### src/rtl/gbt_rd_burst.sv
// -----------------------------------------------------------------------------
// gbt_rd_burst
// Read-burst window generator.
//   i_clk, i_rst   : clock, synchronous active-high reset
//   i_rdy          : registered ready (lock) as seen on the test point
//   i_lock_nxt     : lock state being registered this cycle
//   i_read_start   : single-cycle burst request
//   i_rx_vld       : receive word qualifier
//   o_read_ena     : registered (burst active AND RX_VLD)
// A burst covers BURST_LEN valid words, starting with the first valid word
// after the arming cycle.
// -----------------------------------------------------------------------------
module gbt_rd_burst #(
  parameter int BURST_LEN = 256
) (
  input  logic i_clk,
  input  logic i_rst,
  input  logic i_rdy,
  input  logic i_lock_nxt,
  input  logic i_read_start,
  input  logic i_rx_vld,
  output logic o_read_ena
);

  localparam int CNT_W = (BURST_LEN > 1) ? $clog2(BURST_LEN) : 1;
  localparam logic [CNT_W-1:0] CNT_LAST = CNT_W'(BURST_LEN - 1);

  logic             r_active;
  logic [CNT_W-1:0] r_cnt;
  logic             r_read_ena;

  always_ff @(posedge i_clk) begin
    if (i_rst) begin
      r_active   <= 1'b0;
      r_cnt      <= '0;
      r_read_ena <= 1'b0;
    end else begin
      // Gating with the next lock state drops READ_ENA on the same edge that
      // drops RDY when lock is lost.
      r_read_ena <= r_active & i_rx_vld & i_lock_nxt;
      if (!i_lock_nxt) begin
        r_active <= 1'b0;
        r_cnt    <= '0;
      end else if (r_active) begin
        if (i_rx_vld) begin
          if (r_cnt == CNT_LAST) begin
            r_active <= 1'b0;
            r_cnt    <= '0;
          end else begin
            r_cnt <= r_cnt + 1'b1;
          end
        end
      end else if (i_read_start && i_rdy) begin
        r_active <= 1'b1;
        r_cnt    <= '0;
      end
    end
  end

  assign o_read_ena = r_read_ena;

endmodule

### config.mk
export PLATFORM = asap7
export DESIGN_NAME = gbt_rd_burst
export DESIGN_NICKNAME = d
export VERILOG_FILES = /design/src/rtl/gbt_rd_burst.sv
export SDC_FILE = /design/constraint.sdc
export NUM_CORES = 1
export LEC_CHECK = 0
export ABC_AREA = 1
export BUFFER_PORTS_ARGS = -buffer_cell BUFx2_ASAP7_75t_R
export CAP_MARGIN = 5
export CORE_AREA = 1 1 5.1 5.3
export CORNER = BC
export CTS_CLUSTER_DIAMETER = 40
export DETAILED_ROUTE_END_ITERATION = 8
export DIE_AREA = 0 0 6.1 6.3
export GPL_ROUTABILITY_DRIVEN = 0
export GPL_TIMING_DRIVEN = 0
export PLACE_DENSITY = 0.72
export SYNTH_ARGS = -nofsm -noshare
export SYNTH_HDL_FRONTEND = slang
export SYNTH_SLANG_ARGS = --single-unit
### constraint.sdc
# times in ps, capacitances in fF
create_clock -name i_clk -period 220 [get_ports i_clk]
set_input_delay 44 -clock i_clk [delete_from_list [all_inputs] [get_ports i_clk]]
set_output_delay 44 -clock i_clk [all_outputs]
set_load 2 [all_outputs]
### asap7_excerpts/config.mk
# From asap7/config.mk (excerpt)
# The design's config.mk overrides what is set with ?=.
export DONT_USE_CELLS          = *x1p*_ASAP7* *xp*_ASAP7*
export DONT_USE_CELLS          += SDF* ICG*
export MIN_ROUTING_LAYER       ?= M2
export MIN_CLK_ROUTING_LAYER   ?= M4
export MAX_ROUTING_LAYER       ?= M7
### asap7_excerpts/tech.lef
# From asap7/lef/asap7_tech_1x_201209.lef (excerpt)
LAYER M1
  TYPE ROUTING ;
  DIRECTION VERTICAL ;
  PITCH 0.036 ;
  WIDTH 0.018 ;
END M1
LAYER M2
  TYPE ROUTING ;
  DIRECTION HORIZONTAL ;
  WIDTH 0.018 ;
  PITCH 0.045 0.036 ;
END M2
LAYER M3
  TYPE ROUTING ;
  DIRECTION VERTICAL ;
  PITCH 0.036 ;
  WIDTH 0.018 ;
END M3
LAYER M4
  TYPE ROUTING ;
  DIRECTION HORIZONTAL ;
  PITCH 0.048 ;
  WIDTH 0.024 ;
END M4
LAYER M5
  TYPE ROUTING ;
  DIRECTION VERTICAL ;
  PITCH 0.048 ;
  WIDTH 0.024 ;
END M5
LAYER M6
  TYPE ROUTING ;
  DIRECTION HORIZONTAL ;
  PITCH 0.064 ;
  WIDTH 0.032 ;
END M6
LAYER M7
  TYPE ROUTING ;
  DIRECTION VERTICAL ;
  PITCH 0.064 ;
  WIDTH 0.032 ;
  TYPE ROUTING ;
  DIRECTION VERTICAL ;
END M7
# From asap7/lef/asap7sc7p5t_28_R_1x_220121a.lef (excerpt)
SITE asap7sc7p5t
  CLASS CORE ;
  SIZE 0.054 BY 0.270 ;
END asap7sc7p5t
### asap7_excerpts/setRC.tcl
# From asap7/setRC.tcl (excerpt)
# kohm/um and fF/um, for estimates until the routed wires are extracted.
set_layer_rc -layer M2 -resistance 4.62311E-02 -capacitance 1.84542E-01
set_layer_rc -layer M3 -resistance 3.63251E-02 -capacitance 1.53955E-01
set_layer_rc -layer M4 -resistance 2.03083E-02 -capacitance 1.89434E-01
set_layer_rc -layer M5 -resistance 1.93005E-02 -capacitance 1.71593E-01
set_layer_rc -layer M6 -resistance 1.18619E-02 -capacitance 1.76146E-01
set_layer_rc -layer M7 -resistance 1.25311E-02 -capacitance 1.47030E-01
set_wire_rc -signal -resistance 3.23151E-02 -capacitance 1.73323E-01
set_wire_rc -clock -resistance 5.13971E-02 -capacitance 1.44549E-01
### asap7_excerpts/cells.lib
/* Excerpt of the cell library that the flow read, with its values unchanged. It holds, for a
   selection of cell families, the type with the most total area after synthesis of the first run.
   It also covers part of the worst setup path after synthesis of the first run. Delay tables are
   given for some arcs of that path, cut to the rows and columns near its slews and loads. Where
   several tables fit an arc's edges, the slowest sets its delay; tables that set no delay on this
   path are left out. Units and nominal conditions, the same in each file, are given once.
   Everything else is left out. */
/* asap7/lib/NLDM/asap7sc7p5t_AO_RVT_FF_nldm_211120.lib.gz */
library (asap7sc7p5t_AO_RVT_FF_nldm_211120) {
  delay_model : table_lookup;
  capacitive_load_unit (1,ff);
  leakage_power_unit : "1pW";
  time_unit : "1ps";
  voltage_unit : "1V";
  input_threshold_pct_fall : 50;
  input_threshold_pct_rise : 50;
  nom_temperature : 0;
  nom_voltage : 0.77;
  output_threshold_pct_fall : 50;
  output_threshold_pct_rise : 50;
  slew_lower_threshold_pct_fall : 10;
  slew_lower_threshold_pct_rise : 10;
  slew_upper_threshold_pct_fall : 90;
  slew_upper_threshold_pct_rise : 90;
  operating_conditions (PVT_0P77V_0C) {
    process : 1;
    temperature : 0;
    voltage : 0.77;
  }
  cell (AOI21x1_ASAP7_75t_R) {
    area : 0.11664;
    leakage_power () {
      value : 80.7926;
    }
    pin (Y) {
      direction : output;
      function : "(!A1 * !B) + (!A2 * !B)";
    }
    pin (A1) {
      direction : input;
      capacitance : 1.23979;
    }
    pin (A2) {
      direction : input;
      capacitance : 1.08977;
    }
    pin (B) {
      direction : input;
      capacitance : 1.24162;
    }
  }
}
/* asap7/lib/NLDM/asap7sc7p5t_INVBUF_RVT_FF_nldm_220122.lib.gz */
library (asap7sc7p5t_INVBUF_RVT_FF_nldm_211120) {
  lu_table_template (delay_template_7x7_x1) {
    variable_1 : input_net_transition;
    variable_2 : total_output_net_capacitance;
  }
  cell (INVx4_ASAP7_75t_R) {
    area : 0.08748;
    pin (Y) {
      direction : output;
      function : "!A";
      timing () {
        related_pin : "A";
        timing_sense : negative_unate;
        timing_type : combinational;
        cell_fall (delay_template_7x7_x1) {
          index_1 ("20, 40, 80");
          index_2 ("5.76, 11.52");
          values ( \
            "9.94438, 14.2799", \
            "12.7233, 18.5092", \
            "16.0549, 23.7121" \
          );
        }
      }
    }
    pin (A) {
      direction : input;
      capacitance : 2.5933;
    }
  }
}
/* asap7/lib/NLDM/asap7sc7p5t_OA_RVT_FF_nldm_211120.lib.gz */
library (asap7sc7p5t_OA_RVT_FF_nldm_211120) {
  lu_table_template (delay_template_7x7_x1) {
    variable_1 : input_net_transition;
    variable_2 : total_output_net_capacitance;
  }
  cell (OAI21x1_ASAP7_75t_R) {
    area : 0.11664;
    pin (Y) {
      direction : output;
      function : "(!A1 * !A2) + (!B)";
      timing () {
        related_pin : "A2";
        timing_sense : negative_unate;
        timing_type : combinational;
        cell_fall (delay_template_7x7_x1) {
          index_1 ("5, 10, 20");
          index_2 ("1.44, 2.88");
          values ( \
            "7.62529, 10.5357", \
            "8.62288, 11.5487", \
            "10.1542, 13.3661" \
          );
        }
      }
      timing () {
        related_pin : "B";
        timing_sense : negative_unate;
        timing_type : combinational;
        when : "(!A1 * A2)";
        cell_fall (delay_template_7x7_x1) {
          index_1 ("20, 40");
          index_2 ("2.88, 5.76");
          values ( \
            "15.2334, 21.1872", \
            "19.3571, 26.8192" \
          );
        }
      }
    }
    pin (A1) {
      direction : input;
      capacitance : 1.23921;
    }
    pin (A2) {
      direction : input;
      capacitance : 1.07892;
    }
    pin (B) {
      direction : input;
      capacitance : 1.37889;
    }
  }
}
/* asap7/lib/NLDM/asap7sc7p5t_SIMPLE_RVT_FF_nldm_211120.lib.gz */
library (asap7sc7p5t_SIMPLE_RVT_FF_nldm_250407) {
  lu_table_template (delay_template_7x7) {
    variable_1 : input_net_transition;
    variable_2 : total_output_net_capacitance;
  }
  cell (NAND2x1_ASAP7_75t_R) {
    area : 0.08748;
    cell_leakage_power : 73.0228;
    leakage_power () {
      value : 73.0228;
    }
    pin (Y) {
      direction : output;
      function : "(!A) + (!B)";
      timing () {
        related_pin : "A";
        timing_sense : negative_unate;
        timing_type : combinational;
        cell_rise (delay_template_7x7) {
          index_1 ("20, 40, 80");
          index_2 ("0.72, 1.44");
          values ( \
            "12.2943, 14.6909", \
            "16.4925, 19.5726", \
            "22.6271, 26.6672" \
          );
        }
      }
    }
    pin (A) {
      direction : input;
      capacitance : 1.07898;
    }
    pin (B) {
      direction : input;
      capacitance : 1.08055;
    }
  }
  cell (NAND2x2_ASAP7_75t_R) {
    area : 0.1458;
    pin (Y) {
      direction : output;
      function : "(!A) + (!B)";
      timing () {
        related_pin : "B";
        timing_sense : negative_unate;
        timing_type : combinational;
        cell_rise (delay_template_7x7) {
          index_1 ("5, 10, 20, 40");
          index_2 ("5.76, 11.52, 23.04");
          values ( \
            "12.4331, 20.1678, 35.4578", \
            "14.0515, 21.8378, 37.182", \
            "17.418, 25.23, 40.6147", \
            "22.9483, 32.1045, 47.5638" \
          );
        }
      }
    }
    pin (A) {
      direction : input;
      capacitance : 2.09909;
    }
    pin (B) {
      direction : input;
      capacitance : 2.22176;
    }
  }
  cell (NOR2x1_ASAP7_75t_R) {
    area : 0.08748;
    cell_leakage_power : 45.8729;
    leakage_power () {
      value : 45.8729;
    }
    pin (Y) {
      direction : output;
      function : "(!A * !B)";
    }
    pin (A) {
      direction : input;
      capacitance : 1.08944;
    }
    pin (B) {
      direction : input;
      capacitance : 1.10419;
    }
  }
  cell (NOR2x2_ASAP7_75t_R) {
    area : 0.1458;
    pin (Y) {
      direction : output;
      function : "(!A * !B)";
      timing () {
        related_pin : "B";
        timing_sense : negative_unate;
        timing_type : combinational;
        cell_rise (delay_template_7x7) {
          index_1 ("10, 20, 40");
          index_2 ("1.44, 2.88");
          values ( \
            "7.48035, 9.57951", \
            "9.25752, 12.0381", \
            "11.6423, 15.2468" \
          );
        }
      }
    }
    pin (A) {
      direction : input;
      capacitance : 2.10831;
    }
    pin (B) {
      direction : input;
      capacitance : 2.22658;
    }
  }
}
/* asap7/lib/NLDM/asap7sc7p5t_SEQ_RVT_FF_nldm_220123.lib */
library (asap7sc7p5t_SEQ_RVT_FF_nldm_220123) {
  lu_table_template (delay_template_7x7) {
    variable_1 : input_net_transition;
    variable_2 : total_output_net_capacitance;
  }
  cell (DFFHQNx1_ASAP7_75t_R) {
    area : 0.2916;
    leakage_power () {
      value : 150.698;
    }
    pin (QN) {
      direction : output;
      function : "IQN";
      timing () {
        related_pin : "CLK";
        timing_sense : non_unate;
        timing_type : rising_edge;
        cell_rise (delay_template_7x7) {
          index_1 ("5, 10");
          index_2 ("2.88, 5.76, 11.52");
          values ( \
            "42.5329, 51.6495, 67.6078", \
            "44.0722, 53.2093, 69.1807" \
          );
        }
      }
    }
    pin (CLK) {
      direction : input;
      capacitance : 0.52201;
    }
    pin (D) {
      direction : input;
      capacitance : 0.62135;
    }
    ff (IQN,IQNN) {
      clocked_on : "CLK";
      next_state : "!D";
    }
  }
}
---- Use of the excerpt's cells after synthesis of the first run ----
instances and area
  library cell     count  area (µm²)
  DFFHQNx1         10     2.916
  NOR2x1           14     1.225
  NAND2x1          10     0.875
  AOI21x1          6      0.700
  OAI21x1          5      0.583
  NOR2x2           3      0.437
  NAND2x2          1      0.146
  INVx4            1      0.087
  other types (6)  23     1.735
  all cells        73     8.704

---- Slew, load and delay along the worst setup path after synthesis of the first run ----
No wires, ideal clock.
launch
  path kind ............................... reg-to-reg
  launch clock arrival .................... 0.0 ps
arc by arc
  library cell  pins       transitions   input transition (ps)  output load (fF)  cell delay (ps)
  DFFHQNx1      CLK to QN  rise to rise  0.0                    4.87              47.3
  INVx4         A to Y     rise to fall  37.0                   5.92              12.5
  NAND2x2       B to Y     fall to rise  15.5                   5.80              16.0
  OAI21x1       B to Y     rise to fall  22.1                   4.67              19.5
  NAND2x1       A to Y     fall to rise  27.4                   1.08              15.2
  OAI21x1       A2 to Y    rise to fall  16.3                   2.22              11.3
  NOR2x2        B to Y     fall to rise  16.8                   0.62              7.2
end of the path
  arrival time ............................ 128.8 ps
  data required time ...................... 204.7 ps
  slack ................................... 75.9 ps

==> results by stage, run 1 <==
Power and ir drop:
- The post-layout total power is 139 uW.
- Power spread over the standard cell area amounts to 13400 mW/mm^2.
- The worst supply voltage drop on vdd is 2.25 mV.
- The static power due to leakage is 5.64 nW.

STA:
- Setup repair after global routing left no endpoint under its margin.
- For the pin with the worst max-slew slack, the measured transition is 39.9 ps.
- The clock period minus worst slack is 147 ps.
- The final hold violation count was 0.
- Setup total negative slack on the finished layout was measured at 0 ps.
- The hold slack is 36.6 ps.
- The fmax is 6.80 GHz.
- The final period utilization is 0.668.
- The number of setup violations in the final report is 0.
- The number of max-slew violations in the final report is 0.
- On the final layout, the worst clock skew is 1.60 ps.
- The remaining max-slew budget at the tightest pin is 0.875.

Floorplan:
- The floorplan die height is 6.30 um.
- The initialized floorplan defines 15 standard-cell rows.
- Measured along the x axis, the die boundary spans 6.10 um.
- For this configuration, the core starts out at a cell density of 0.531.
- The die covers 38.4 sq um.
- The placeable core region is 16.4 sq um.
- Pin placement for this block handled 7 I/O pins.

Synth:
- The sequential fraction of the synthesis area is 0.335.
- The post-synthesis instance total is 73.
- Counting flops and latches in the post-synthesis netlist gives 10.
- For this run, the number of Yosys warnings is 1.
- The number of distinct library cells after synthesis is 14.
- Counting every net in the synthesized netlist gives 79.
- The post-synthesis cell area is 8.70 sq um.
- Averaged over all synthesized cells, the footprint is 0.119 sq um.

Route:
- The number of detailed-route iterations in the first pass is 2.
- The routed via count divided by cell count is 5.12.
- The DRC violations left is 0.
- Once detail routing completed, the nets flagged for antenna violations numbered 0.
- After detailed routing, the total wire length is 126 um.
- The count of routing violations after the opening detailed-route iteration is 5.
- The routed layout has 579 vias.
- After detailed routing, the average wire length per cell comes to 1.12 um.

Global routing:
- Entering global routing, the biggest net connects 7 pins.
- The first-pass GRT wire length is 220 um.
- The aggregate global-route resource usage is 0.0483.
- The aggregate global routing overflow is 0.
- The number of global-route vias before repair came to 546.

Worst setup path:
- The critical path starts at r_active$_SDFF_PP0_.
- Along the worst path, the maximum fanout reaches 5.
- The endpoint of the worst register-to-register path is r_cnt[7]$_SDFFE_PP0P_.
- The critical path crosses 6 cells after its start point.
- The worst setup path is captured at a flip-flop.
- The classification of the worst setup path is reg -> reg.
- Following the worst setup path forward leads to its endpoint at r_cnt[7]$_SDFFE_PP0P_.
- The largest individual stage delay along the critical path comes from the cell DFFHQNx1.
- The worst register-to-register path begins at r_active$_SDFF_PP0_.
- The signal on the critical path passes through INVx4, NAND2x2, OAI21x1, NAND2x1, OAI21x1, NOR2x2.
- The data arrival time of the critical path is 171 ps.
- The slack of the worst reg-to-reg path is 73 ps.
- The worst setup path is launched from a flip-flop.
- The number of buffers and inverters on the critical path is 1.
- Data on the critical path is required at its endpoint by 244 ps.
- The largest delay contributor family on the critical path is flip-flops.
- The library cell appearing most often on the critical path is OAI21x1.
- The biggest cell delay along the critical path is 52 ps.
- The number of cells on the worst reg-to-reg path is 6.

Clock tree:
- The clock slew at the register clock pins of the worst setup and hold paths is 16 ps.
- The later pin in the worst-skew pair is clocked with a latency of 30 ps.
- The post-CTS setup buffer count is 0.
- In this run, post-CTS repair resized a total of 0 instances.
- The root buffer cell is BUFx2.
- The longest clock path from root to sink contains 2 buffers.
- For this design, the CTS-stage hold fixing added 0 buffers.
- In this run the number of H-tree levels came out at 1.
- The clock sink count is 10.
- Clock tree synthesis inserted a total of 3 buffers.
- The CTS tree is done.

Flow run:
- Max-cap violations in this run came to 0.

Cells and area:
- The total number of nets in the final design is 90.
- The synthesis-to-finish area growth is 18.9%.
- The utilization after layout is 0.631.
- Registers take 2.92 sq um.
- The number of antenna diodes in the final layout is 0.
- In the final layout, the multi-input gates occupy 5.18 sq um.
- In the layout the commonest cells are NOR2x1 (14), INVx1 (12), NAND2x1 (10), DFFHQNx1 (10), BUFx2 (9).
- The share of final-layout standard cells stronger than drive strength 1 is 0.277.
- After filler insertion, the fill cell instance count of the layout stands at 100.
- Leaving out fill and tap cells, the most frequent cell in the layout is NOR2x1.

Placed design:
- The count of input and output buffers is 6.
- Detailed placement ended at an HPWL of 102 um.

Status:
- The flow ran to the end, and the final reports show no timing, DRC or antenna violations.

Hold path:
- The worst min-delay path category is in -> reg.
==> how the worst min path moves through the flow <==
stage                     startpoint               endpoint  slack, ps  cells after the start
2_1_floorplan  r_cnt[5]$_SDFFE_PP0P_  r_cnt[5]$_SDFFE_PP0P_         36                      1
4_1_cts                   i_lock_nxt    r_active$_SDFF_PP0_         37                      3
6_report                  i_lock_nxt    r_active$_SDFF_PP0_         37                      3
5_1_grt                   i_lock_nxt    r_active$_SDFF_PP0_         36                      3
3_3_place_gp   r_cnt[5]$_SDFFE_PP0P_  r_cnt[5]$_SDFFE_PP0P_         37                      1
3_5_place_dp   r_cnt[5]$_SDFFE_PP0P_  r_cnt[5]$_SDFFE_PP0P_         37                      1
==> flip-flops by register name, summed over array words and instances (netlist names) <==
signal	flops
r_cnt	8
o_read_ena	1
r_active	1
==> tightest hold or removal path: cells and delay by family <==
| kind | cells | cell delay [ps] |
|---|---|---|
| AO/OA/AOI/OAI | 1 | 8 |
| buffers and inverters | 1 | 11 |
| AND/OR/NAND/NOR | 1 | 16 |
==> cells by family (layout without fill, tap and decap cells) <==
| logic type | after synthesis | count (layout) | synth area share |
|---|---|---|---|
| compound gates | 17 | 17 | 0.219 |
| buf+inv | 13 | 23 | 0.0704 |
| flops | 10 | 10 | 0.335 |
| simple gates | 33 | 33 | 0.375 |
==> final cells by class <==
type,count,area share
inverters,13,0.0592
clock buffers,4,0.0324
well taps,30,0.0845
multi-input cells,50,0.500
flip-flops and latches,10,0.282
repair buffers,6,0.0423
==> Yosys cell counts <==
cell,n,area share
AND3x1,1,0.010
OA21x2,5,0.059
AOI21x1,6,0.080
NAND2x2,1,0.017
AND2x2,2,0.020
NOR2x2,3,0.050
OAI21x1,5,0.067
NOR2x1,14,0.14
DFFHQNx1,10,0.34
INVx1,12,0.060
NAND2x1,10,0.10
NAND3x1,2,0.037
INVx4,1,0.010
OA211x2,1,0.013
==> through the flow <==
step,cells,worst slack [ps],area [sq um]
after floorplan,73,75.9,8.70
after global placement,109,65.3,10.0
after global routing,113,67.6,10.4
final,113,73.0,10.4
after detailed placement,109,65.2,10.0
after CTS,113,72.9,10.4
==> routing by layer <==
layer,part of all wire,GRT usage,routed length (um),vias to the layer above
M7,0,0,0,-
M6,0,0,0,0
M5,0.040,0.0229,5,0
M4,0.063,0.0321,8,8
M3,0.48,0.0854,61,18
M2,0.40,0.0999,51,307
M1,-,-,-,246
==> report_power, final <==
| group | internal (mW) | total (mW) | switching (mW) |
|---|---|---|---|
| registers | 0.0688 | 0.0694 | 0.000601 |
| logic | 0.00442 | 0.0135 | 0.00909 |
| clock network | 0.0292 | 0.0560 | 0.0268 |
(Power assumes the default switching activity.)
==> inputs of run 2 (changes only) <==
--- a/config.mk
+++ b/config.mk
@@ -8,14 +8,14 @@
 export ABC_AREA = 1
 export BUFFER_PORTS_ARGS = -buffer_cell BUFx2_ASAP7_75t_R
 export CAP_MARGIN = 5
-export CORE_AREA = 1 1 5.1 5.3
+export CORE_MARGIN = 1
+export CORE_UTILIZATION = 50
 export CORNER = BC
 export CTS_CLUSTER_DIAMETER = 40
 export DETAILED_ROUTE_END_ITERATION = 8
-export DIE_AREA = 0 0 6.1 6.3
 export GPL_ROUTABILITY_DRIVEN = 0
 export GPL_TIMING_DRIVEN = 0
-export PLACE_DENSITY = 0.72
+export PLACE_DENSITY = 0.71
 export SYNTH_ARGS = -nofsm -noshare
 export SYNTH_HDL_FRONTEND = slang
 export SYNTH_SLANG_ARGS = --single-unit
==> constraint.sdc (replaced) <==
# times in ps, capacitances in fF
create_clock -name i_clk -period 130 [get_ports i_clk]
set_input_delay 26 -clock i_clk [delete_from_list [all_inputs] [get_ports i_clk]]
set_output_delay 26 -clock i_clk [all_outputs]
set_load 2 [all_outputs]
==> run 2 against run 1 <==
The run now ends with setup timing unresolved. Wire length grew 4.8%. Sequential power up 70%. Clock power is 68% higher. Combinational power increased by 100%. Total power up 72%. Via count grew 2.9%. Fmax is 12% higher. Clock-buffer cell count is the same. Final area up 7.5%. Register-to-register slack worse by 75 ps. Critical path depth down 1. Flip-flop and latch count did not move. Critical endpoint unchanged.
==> results by stage, run 2 (synthesis gave the netlist of run 1 again) <==
Status:
- Outcome: finished with violations (was finished clean).
- The checks that failed: setup timing.

Route:
- The routed wire length per instance is 1.10 um (was 1.12 um).
- The total wire length came to 132 um (was 126 um).
- The number of detailed-route iterations in the first pass is 3 (was 2).
- The DRC violations left is 0 (unchanged).
- The routed via count divided by cell count is 4.97 (was 5.12).
- The count of routing violations after the opening detailed-route iteration is 11 (was 5).
- The count of nets left with antenna violations after detail routing is 0 (unchanged).
- The total via count in the routed design is 596 (was 579).

Hold path:
- The cell depth of the worst min-delay path is 3 (unchanged).
- The worst min-delay path category is in -> reg (unchanged).
- The endpoint of the worst hold-timing path is o_read_ena$_SDFF_PP0_ (was r_active$_SDFF_PP0_).
- The worst min-delay path startpoint is i_lock_nxt (unchanged).

Worst setup path:
- The data required time of the worst path is 160 ps (was 244 ps).
- The slack of the worst reg-to-reg path was -2 ps (was 73 ps).
- The endpoint class of the critical path is a flip-flop (unchanged).
- The critical-path maximum fanout is 4 (was 5).
- The data arrival time of the critical path is 162 ps (was 171 ps).
- The number of cells on the worst reg-to-reg path came to 5 (was 6).
- The classification of the worst setup path is reg -> reg (unchanged).
- The endpoint of the worst register-to-register path is r_cnt[7]$_SDFFE_PP0P_ (unchanged).
- The startpoint of the worst-slack reg-to-reg timing path is r_active$_SDFF_PP0_ (unchanged).
- The startpoint kind of the worst setup timing path is a flip-flop (unchanged).

Cells and area:
- The register bank with the most flops is r_cnt (unchanged).
- The most common library cell in the layout ignoring fill and taps is NOR2x1 (unchanged).
- The share of final-layout standard cells stronger than drive strength 1 is 0.378 (was 0.277).
- The total number of nets in the final design is 97 (was 90).
- The number of flip-flops under the largest register name is 8 (unchanged).
- The number of fill cells in the layout came to 100 (unchanged).
- Top library cells by usage in the layout, fill and taps aside: NOR2x1 (13), INVx1 (12), NAND2x1 (10), BUFx2 (9), DFFHQNx1 (7) (was NOR2x1 (14), INVx1 (12), NAND2x1 (10), DFFHQNx1 (10), BUFx2 (9)).
- The filler-free cell count of the finished design is 120 (was 113).
- The synthesis-to-finish area growth is 27.8% (was 18.9%).
- The number of antenna repair diodes was 0 (unchanged).

Power and ir drop:
- The post-layout total power was 239 uW (was 139 uW).
- The power spent charging and discharging nets is 62.3 uW (was 36.5 uW).
- The combinational power share is 0.115 (was 0.097).
- The relative contribution of the clock network to total power came to 0.393 (was 0.403).
- The worst supply voltage drop on vdd was 4.87 mV (was 2.25 mV).
- The net switching fraction of the power is 0.260 (was 0.263).
- The power density normalized to cell area is 21500 mW/mm^2 (was 13400 mW/mm^2).
- The internal power of the cells is 177 uW (was 102 uW).
- The proportion of power drawn by flip-flops and latches is 0.491 (was 0.500).
- The static power due to leakage is 6.80 nW (was 5.64 nW).

Placed design:
- The count of input and output buffers is 6 (unchanged).
- The HPWL after detailed placement came to 100 um (was 102 um).
- The placed instance count was 109 (unchanged).

STA:
- Setup repair after global routing missed its margin: yes (was no).
- The worst-margin pin slew is 37.7 ps (was 39.9 ps).
- The number of max-slew violations in the final report is 0 (unchanged).
- The number of setup violations in the final report came to 1 (was 0).
- The clock skew after layout is 1.43 ps (was 1.60 ps).
- The final period utilization is 1.01 (was 0.668).
- The remaining max-slew budget at the tightest pin came to 0.882 (was 0.875).
- The final hold violation count is 0 (unchanged).
- The fmax is 7.59 GHz (was 6.80 GHz).
- The minimum setup slack in the final design is -1.78 ps (was 73.0 ps).
- The clock period minus worst slack is 132 ps (was 147 ps).

Clock tree:
- The root buffer cell was BUFx2 (unchanged).
- The clock latency of the later-clocked register in the worst-skew pair is 30 ps (about the same).
- The CTS tree is done (unchanged).
- The number of buffers on the longest clock path is 2 (unchanged).
- The clock slew at the register clock pins of the worst setup and hold paths is 16 ps (about the same).
- The number of buffers added by the clock tree synthesis step is 3 (unchanged).
- The H-tree depth reported by CTS came to 1 (unchanged).
- The clock sink count came to 10 (unchanged).

Global routing:
- The first-pass GRT wire length is 225 um (was 220 um).
- The aggregate global routing overflow is 0 (unchanged).
- The number of global-route vias before repair is 568 (was 546).
- The aggregate global-route resource usage is 0.0506 (was 0.0483).
- The pin count of the biggest net entering global routing is 7 (unchanged).

Floorplan:
- The die extent in x is 6.17 um (was 6.10 um).
- The floorplan die height is 6.17 um (was 6.30 um).
- The count of pins on the block boundary came to 7 (unchanged).
- The area of the die is 38.1 sq um (was 38.4 sq um).
- The cell row count was 15 (unchanged).
- The placeable core region came to 16.6 sq um (was 16.4 sq um).
- The starting density of the core is 0.524 (was 0.531).

Flow run:
- The number of maximum-capacitance violations came to 0 (unchanged).
-- run 2: cell count changes in the layout (fill, tap and decap cells not counted), sizes merged --
cell / previous run / this run
BUF: 10 / 17
-- run 2: final cells by class --
class,count,area (sq um),area share
Multi-Input combinational cell,50,5.23,0.471
Sequential cell,10,2.96,0.266
Timing Repair Buffer,13,1.11,0.0996
Tap cell,30,0.875,0.0786
Inverter,13,0.612,0.0550
Clock buffer,4,0.335,0.0301
-- run 2: power by group through the flow --
| stage | Clock, mW | Combinational (mW) | Sequential (mW) |
|---|---|---|---|
| final | 0.0942 | 0.0276 | 0.118 |
| after global routing | 0.0989 | 0.0290 | 0.117 |
| after CTS | 0.0939 | 0.0250 | 0.118 |
| after detailed placement | 0 | 0.0231 | 0.122 |
| after global placement | 0 | 0.0230 | 0.122 |
| after floorplan | 0 | 0.0169 | 0.122 |
-- run 2: metrics by stage --
stage               worst slack, ps  setup TNS (ps)  cell area, sq um   util  hold WS, ps
finish                        -1.78           -1.78              11.1  0.669         19.6
global route                  -4.65           -6.46              11.1  0.669         20.2
floorplan                     -9.44           -16.8              8.73      -         35.0
global placement              -17.9           -54.2              10.0  0.604         36.7
detailed placement            -16.8           -53.2              10.0  0.604         36.8
CTS                           -1.71           -1.71              10.8  0.650         20.2
-- run 2: worst max-delay path by stage --
| stage | cells past startpoint | start | end |
|---|---|---|---|
| 3_3_place_gp | 6 | r_active$_SDFF_PP0_ | r_cnt[7]$_SDFFE_PP0P_ |
| 6_report | 5 | r_active$_SDFF_PP0_ | r_cnt[7]$_SDFFE_PP0P_ |
| 4_1_cts | 5 | r_active$_SDFF_PP0_ | r_cnt[7]$_SDFFE_PP0P_ |
| 3_5_place_dp | 6 | r_active$_SDFF_PP0_ | r_cnt[7]$_SDFFE_PP0P_ |
| 2_1_floorplan | 6 | r_active$_SDFF_PP0_ | r_cnt[7]$_SDFFE_PP0P_ |
| 5_1_grt | 5 | r_active$_SDFF_PP0_ | r_cnt[7]$_SDFFE_PP0P_ |
-- run 2: repair_timing --
| item | CTS | global route |
|---|---|---|
| endpoints found under the setup margin | 5 | 3 |
| setup buffers | 4 | 3 |
| gates resized for setup | 2 | 0 |
| pin swaps | 1 | 0 |
| hold buffers | 0 | 0 |
-- run 2: layer usage --
metal | wire length (um) | global-route usage
M4 | 5 | 0.0222
M5 | 3 | 0.0228
M6 | 0 | 0
M2 | 54 | 0.107
M7 | 0 | 0
M3 | 69 | 0.0963
-- run 2: worst max-delay path, cell delays in order, from the launching register on --
cell	delay, ps
DFFHQNx2	50
NOR2x1	23
AOI21x1	21
NOR2x1	14
AOI21x1	13
NOR2x2	9
==> inputs of run 3 (changes only) <==
==> config.mk (replaced) <==
export PLATFORM = asap7
export DESIGN_NAME = gbt_rd_burst
export DESIGN_NICKNAME = d
export VERILOG_FILES = /design/src/rtl/gbt_rd_burst.sv
export SDC_FILE = /design/constraint.sdc
export NUM_CORES = 1
export LEC_CHECK = 0
export BUFFER_PORTS_ARGS = -buffer_cell BUFx2_ASAP7_75t_R
export CAP_MARGIN = 5
export CORE_AREA = 1 1 5.1 5.3
export CORNER = BC
export CTS_CLUSTER_DIAMETER = 40
export DETAILED_ROUTE_END_ITERATION = 8
export DIE_AREA = 0 0 6.1 6.3
export GPL_ROUTABILITY_DRIVEN = 0
export GPL_TIMING_DRIVEN = 0
export PLACE_DENSITY = 0.68
export SYNTH_ARGS = -nofsm -noshare
export SYNTH_HDL_FRONTEND = slang
export SYNTH_SLANG_ARGS = --single-unit
==> run 3 against run 2 <==
The run still ends with setup timing unresolved. Total power is 7.5% lower. Fmax decreased by 15%. Sequential power barely moved. Critical path depth shrank 1. Wire length is 0.76% lower. Register-to-register slack worse by 24 ps. First-iteration DRC count is 18% higher. Combinational power decreased by 24%. Via count decreased by 1.3%. Die area grew 0.88%. Largest power group unchanged. Highest routed layer unchanged.
==> results by stage, run 3 <==
Global routing:
- The aggregate global routing overflow was 0 (unchanged).
- The number of global-route vias before repair came to 531 (was 568).
- The first-pass GRT wire length is 217 um (was 225 um).
- The pin count of the biggest net entering global routing came to 8 (was 7).
- The aggregate global-route resource usage came to 0.0456 (was 0.0506).

Cells and area:
- The cell area after layout is 9.87 sq um (was 11.1 sq um).
- The total number of nets in the final design is 82 (was 97).
- The share of final-layout standard cells stronger than drive strength 1 came to 0.413 (was 0.378).
- The synthesis-to-finish area growth came to 26.3% (was 27.8%).
- The register bank with the most flops is r_cnt (unchanged).
- The number of flip-flops under the largest register name was 8 (unchanged).
- Top library cells by usage in the layout, fill and taps aside: BUFx2 (10), DFFHQNx1 (9), INVx1 (6), OA21x2 (5) (was NOR2x1 (13), INVx1 (12), NAND2x1 (10), BUFx2 (9), DFFHQNx1 (7)).
- The utilization after layout was 0.602 (was 0.669).
- The number of fill cells in the layout is 92 (was 100).
- The most common library cell in the layout ignoring fill and taps is BUFx2 (was NOR2x1).
- The number of antenna repair diodes came to 0 (unchanged).
- The filler-free cell count of the finished design is 105 (was 120).

STA:
- The number of max-slew violations in the final report is 0 (unchanged).
- The fmax is 6.41 GHz (was 7.59 GHz).
- The clock period minus worst slack is 156 ps (was 132 ps).
- Setup repair after global routing missed its margin: yes (unchanged).
- The total negative slack for setup checks came to -84.1 ps (was -1.78 ps).
- The final period utilization came to 1.20 (was 1.01).
- The final hold violation count is 0 (unchanged).
- The worst-margin pin slew is 35.3 ps (was 37.7 ps).
- The number of setup violations in the final report is 6 (was 1).
- The minimum setup slack in the final design was -25.9 ps (was -1.78 ps).
- The clock skew after layout came to 2.55 ps (was 1.43 ps).
- The remaining max-slew budget at the tightest pin is 0.890 (was 0.882).

Synth:
- The number of distinct library cells after synthesis came to 21 (was 14).
- The share of the synthesized netlist area taken by xor and xnor gates is 0 (unchanged).
- The combinational family with the most area after synthesis is simple AND/OR/NAND/NOR gates (unchanged).
- The net count after synthesis is 68 (was 79).
- The most instantiated library cell after synthesis is DFFHQNx1 (was NOR2x1).
- The simple logic cell fraction of the synthesized area is 0.364 (was 0.375).
- The fraction of the mapped netlist area in compound gates is 0.196 (was 0.219).
- The post-synthesis instance total was 62 (was 73).
- The top cell type's share of synthesized area is 0.373 (was 0.335).
- The post-synthesis cell type with the largest combined area is DFFHQNx1 (unchanged).
- Dominant cells by area after synthesis: DFFHQNx1 (37%), AND3x1 (6.7%), OA21x2 (6.5%) (was DFFHQNx1 (34%), NOR2x1 (14%), NAND2x1 (10%)).
- The adder and majority gate portion of the synthesized area came to 0 (unchanged).
- The count of yosys warnings during synthesis is 1 (unchanged).
- The synthesized area divided by synthesized cell count is 0.126 sq um (was 0.119 sq um).
- The number of storage elements in the synthesis netlist is 10 (unchanged).
- The commonest register cell after synthesis is DFFHQNx1 (unchanged).
- Commonest cells in the netlist: DFFHQNx1 (10), INVx1 (7), AND3x1 (6) (was NOR2x1 (14), INVx1 (12), DFFHQNx1 (10), NAND2x1 (10), AOI21x1 (6)).
- The post-synthesis async set-or-reset flop share was 0 (unchanged).
- The sequential fraction of the synthesis area came to 0.373 (was 0.335).
- The post-synthesis cell area was 7.82 sq um (was 8.70 sq um).

Worst setup path:
- The data required time of the worst path is 157 ps (was 160 ps).
- The endpoint of the worst register-to-register path is r_cnt[7]$_SDFFE_PP0P_ (unchanged).
- The critical-path maximum fanout is 4 (unchanged).
- The startpoint of the worst-slack reg-to-reg timing path was r_cnt[2]$_SDFFE_PP0P_ (was r_active$_SDFF_PP0_).
- The endpoint class of the critical path is a flip-flop (unchanged).
- The startpoint kind of the worst setup timing path is a flip-flop (unchanged).
- The number of cells on the worst reg-to-reg path is 4 (was 5).
- The data arrival time of the critical path is 182 ps (was 162 ps).
- The slack of the worst reg-to-reg path is -26 ps (was -2 ps).
- The classification of the worst setup path is reg -> reg (unchanged).

Placed design:
- The count of input and output buffers came to 5 (was 6).
- The placed instance count came to 97 (was 109).
- The area after detailed placement is 9.11 sq um (was 10.0 sq um).
- The HPWL after detailed placement is 93.5 um (was 100 um).

Clock tree:
- The number of buffers added by the clock tree synthesis step is 3 (unchanged).
- The number of buffers on the longest clock path is 2 (unchanged).
- The clock latency of the later-clocked register in the worst-skew pair was 30 ps (about the same).
- The hold buffer count at CTS is 0 (unchanged).
- The clock slew at the register clock pins of the worst setup and hold paths is 16 ps (about the same).
- The CTS tree was done (unchanged).
- The root buffer cell is BUFx2 (unchanged).
- The H-tree depth reported by CTS was 1 (unchanged).
- The clock sink count came to 10 (unchanged).

Power and ir drop:
- The worst supply voltage drop on vdd came to 5.33 mV (was 4.87 mV).
- The power spent charging and discharging nets was 55.6 uW (was 62.3 uW).
- The proportion of power drawn by flip-flops and latches is 0.529 (was 0.491).
- The net switching fraction of the power is 0.251 (was 0.260).
- The power density normalized to cell area is 22400 mW/mm^2 (was 21500 mW/mm^2).
- The internal power of the cells is 166 uW (was 177 uW).
- The combinational power share came to 0.095 (was 0.115).
- The relative contribution of the clock network to total power came to 0.376 (was 0.393).
- The static power due to leakage is 6.09 nW (was 6.80 nW).

Route:
- The DRC violations left is 0 (unchanged).
- The count of routing violations after the opening detailed-route iteration came to 13 (was 11).
- The total via count in the routed design is 588 (was 596).
- The total wire length is 131 um (was 132 um).
- The count of nets left with antenna violations after detail routing is 0 (unchanged).
- The number of detailed-route iterations in the first pass is 2 (was 3).
- The routed via count divided by cell count came to 5.60 (was 4.97).
- The routed wire length per instance is 1.25 um (was 1.10 um).

Hold path:
- The cell depth of the worst min-delay path came to 3 (unchanged).
- The worst min-delay path startpoint is i_rdy (was i_lock_nxt).
- The worst min-delay path category is in -> reg (unchanged).
- The endpoint of the worst hold-timing path was r_active$_SDFF_PP0_ (was o_read_ena$_SDFF_PP0_).

Floorplan:
- The placeable core region is 16.4 sq um (was 16.6 sq um).
- The die extent in x was 6.10 um (was 6.17 um).
- The starting density of the core came to 0.476 (was 0.524).
- The count of pins on the block boundary was 7 (unchanged).
- The area of the die was 38.4 sq um (was 38.1 sq um).
- The floorplan die height is 6.30 um (was 6.17 um).
- The cell row count came to 15 (unchanged).

Status:
- Failing checks: setup timing (unchanged).
- Outcome: finished with violations (unchanged).

Flow run:
- The number of maximum-capacitance violations is 0 (unchanged).
[run 3: cell count changes after synthesis, sizes merged, moves of 2 or more]
cell | previous run | this run
AND3 | 1 | 7
AO21 | 0 | 2
AOI21 | 6 | 3
BUF | 0 | 2
INV | 13 | 7
NAND2 | 11 | 3
NAND3 | 2 | 0
NOR2 | 17 | 4
NOR3 | 0 | 3
OAI21 | 5 | 2
OR2 | 0 | 2
OR3 | 0 | 3
OR4 | 0 | 2
[run 3: worst max path at each step]
stage	startpoint	end	slack, ps	cells past startpoint
after global routing	r_cnt[2]$_SDFFE_PP0P_	r_cnt[7]$_SDFFE_PP0P_	-28	4
after CTS	r_cnt[0]$_SDFFE_PP0P_	r_cnt[7]$_SDFFE_PP0P_	-28	5
after global placement	r_cnt[1]$_SDFFE_PP0P_	r_cnt[7]$_SDFFE_PP0P_	-29	4
after floorplan	r_cnt[1]$_SDFFE_PP0P_	r_cnt[7]$_SDFFE_PP0P_	-24	4
after detailed placement	r_cnt[1]$_SDFFE_PP0P_	r_cnt[7]$_SDFFE_PP0P_	-30	4
final	r_cnt[2]$_SDFFE_PP0P_	r_cnt[7]$_SDFFE_PP0P_	-26	4
[run 3: critical path, stage by stage, from the launching register on]
cell and delay [ps]:
DFFHQNx1 47, OR3x1 31, OR4x1 36, OA21x2 21, OA21x2 16
[run 3: power groups by stage]
stage                     registers [mW]  logic, mW  clock network (mW)
after floorplan                    0.121     0.0146                   0
after global placement             0.121     0.0196                   0
after detailed placement           0.121     0.0197                   0
after CTS                          0.117     0.0208              0.0834
after global routing               0.117     0.0218              0.0880
final                              0.117     0.0210              0.0832
[run 3: metrics by stage]
step	setup WS [ps]	total power [mW]	hold WS [ps]
2_1_floorplan	-24.3	0.136	36.7
3_3_place_gp	-29.1	0.141	38.0
3_5_place_dp	-29.7	0.141	38.3
4_1_cts	-27.6	0.221	23.2
5_1_grt	-27.7	0.227	22.9
6_report	-25.9	0.221	23.0
[run 3: timing repair]
action,4_1_cts,5_1_grt
resized for setup,1,3
setup endpoints to repair,7,7
setup buffers,2,3
pin swaps,5,4
[run 3: layout make-up]
cell class | count | area [sq um] | share of cell area
Inverter | 7 | 0.321 | 0.0325
Sequential cell | 10 | 2.93 | 0.297
Multi-Input combinational cell | 43 | 4.52 | 0.458
Buffer | 1 | 0.0729 | 0.00739
Tap cell | 30 | 0.875 | 0.0886
Timing Repair Buffer | 10 | 0.860 | 0.0871
Clock buffer | 4 | 0.292 | 0.0295
[run 3: layer usage]
layer	share of wire	GRT usage	wire length [um]	vias to the layer above
M7	0	0	0	-
M6	0	0	0	0
M5	0.046	0.0305	6	0
M4	0.076	0.0218	10	8
M3	0.45	0.0732	59	26
M2	0.41	0.103	54	313
M1	-	-	-	241
[run 3: cell families after synthesis]
kind of cell | Yosys count
AO/OA/AOI/OAI | 14
buffers and inverters | 9
flip-flops | 10
AND/OR/NAND/NOR | 29
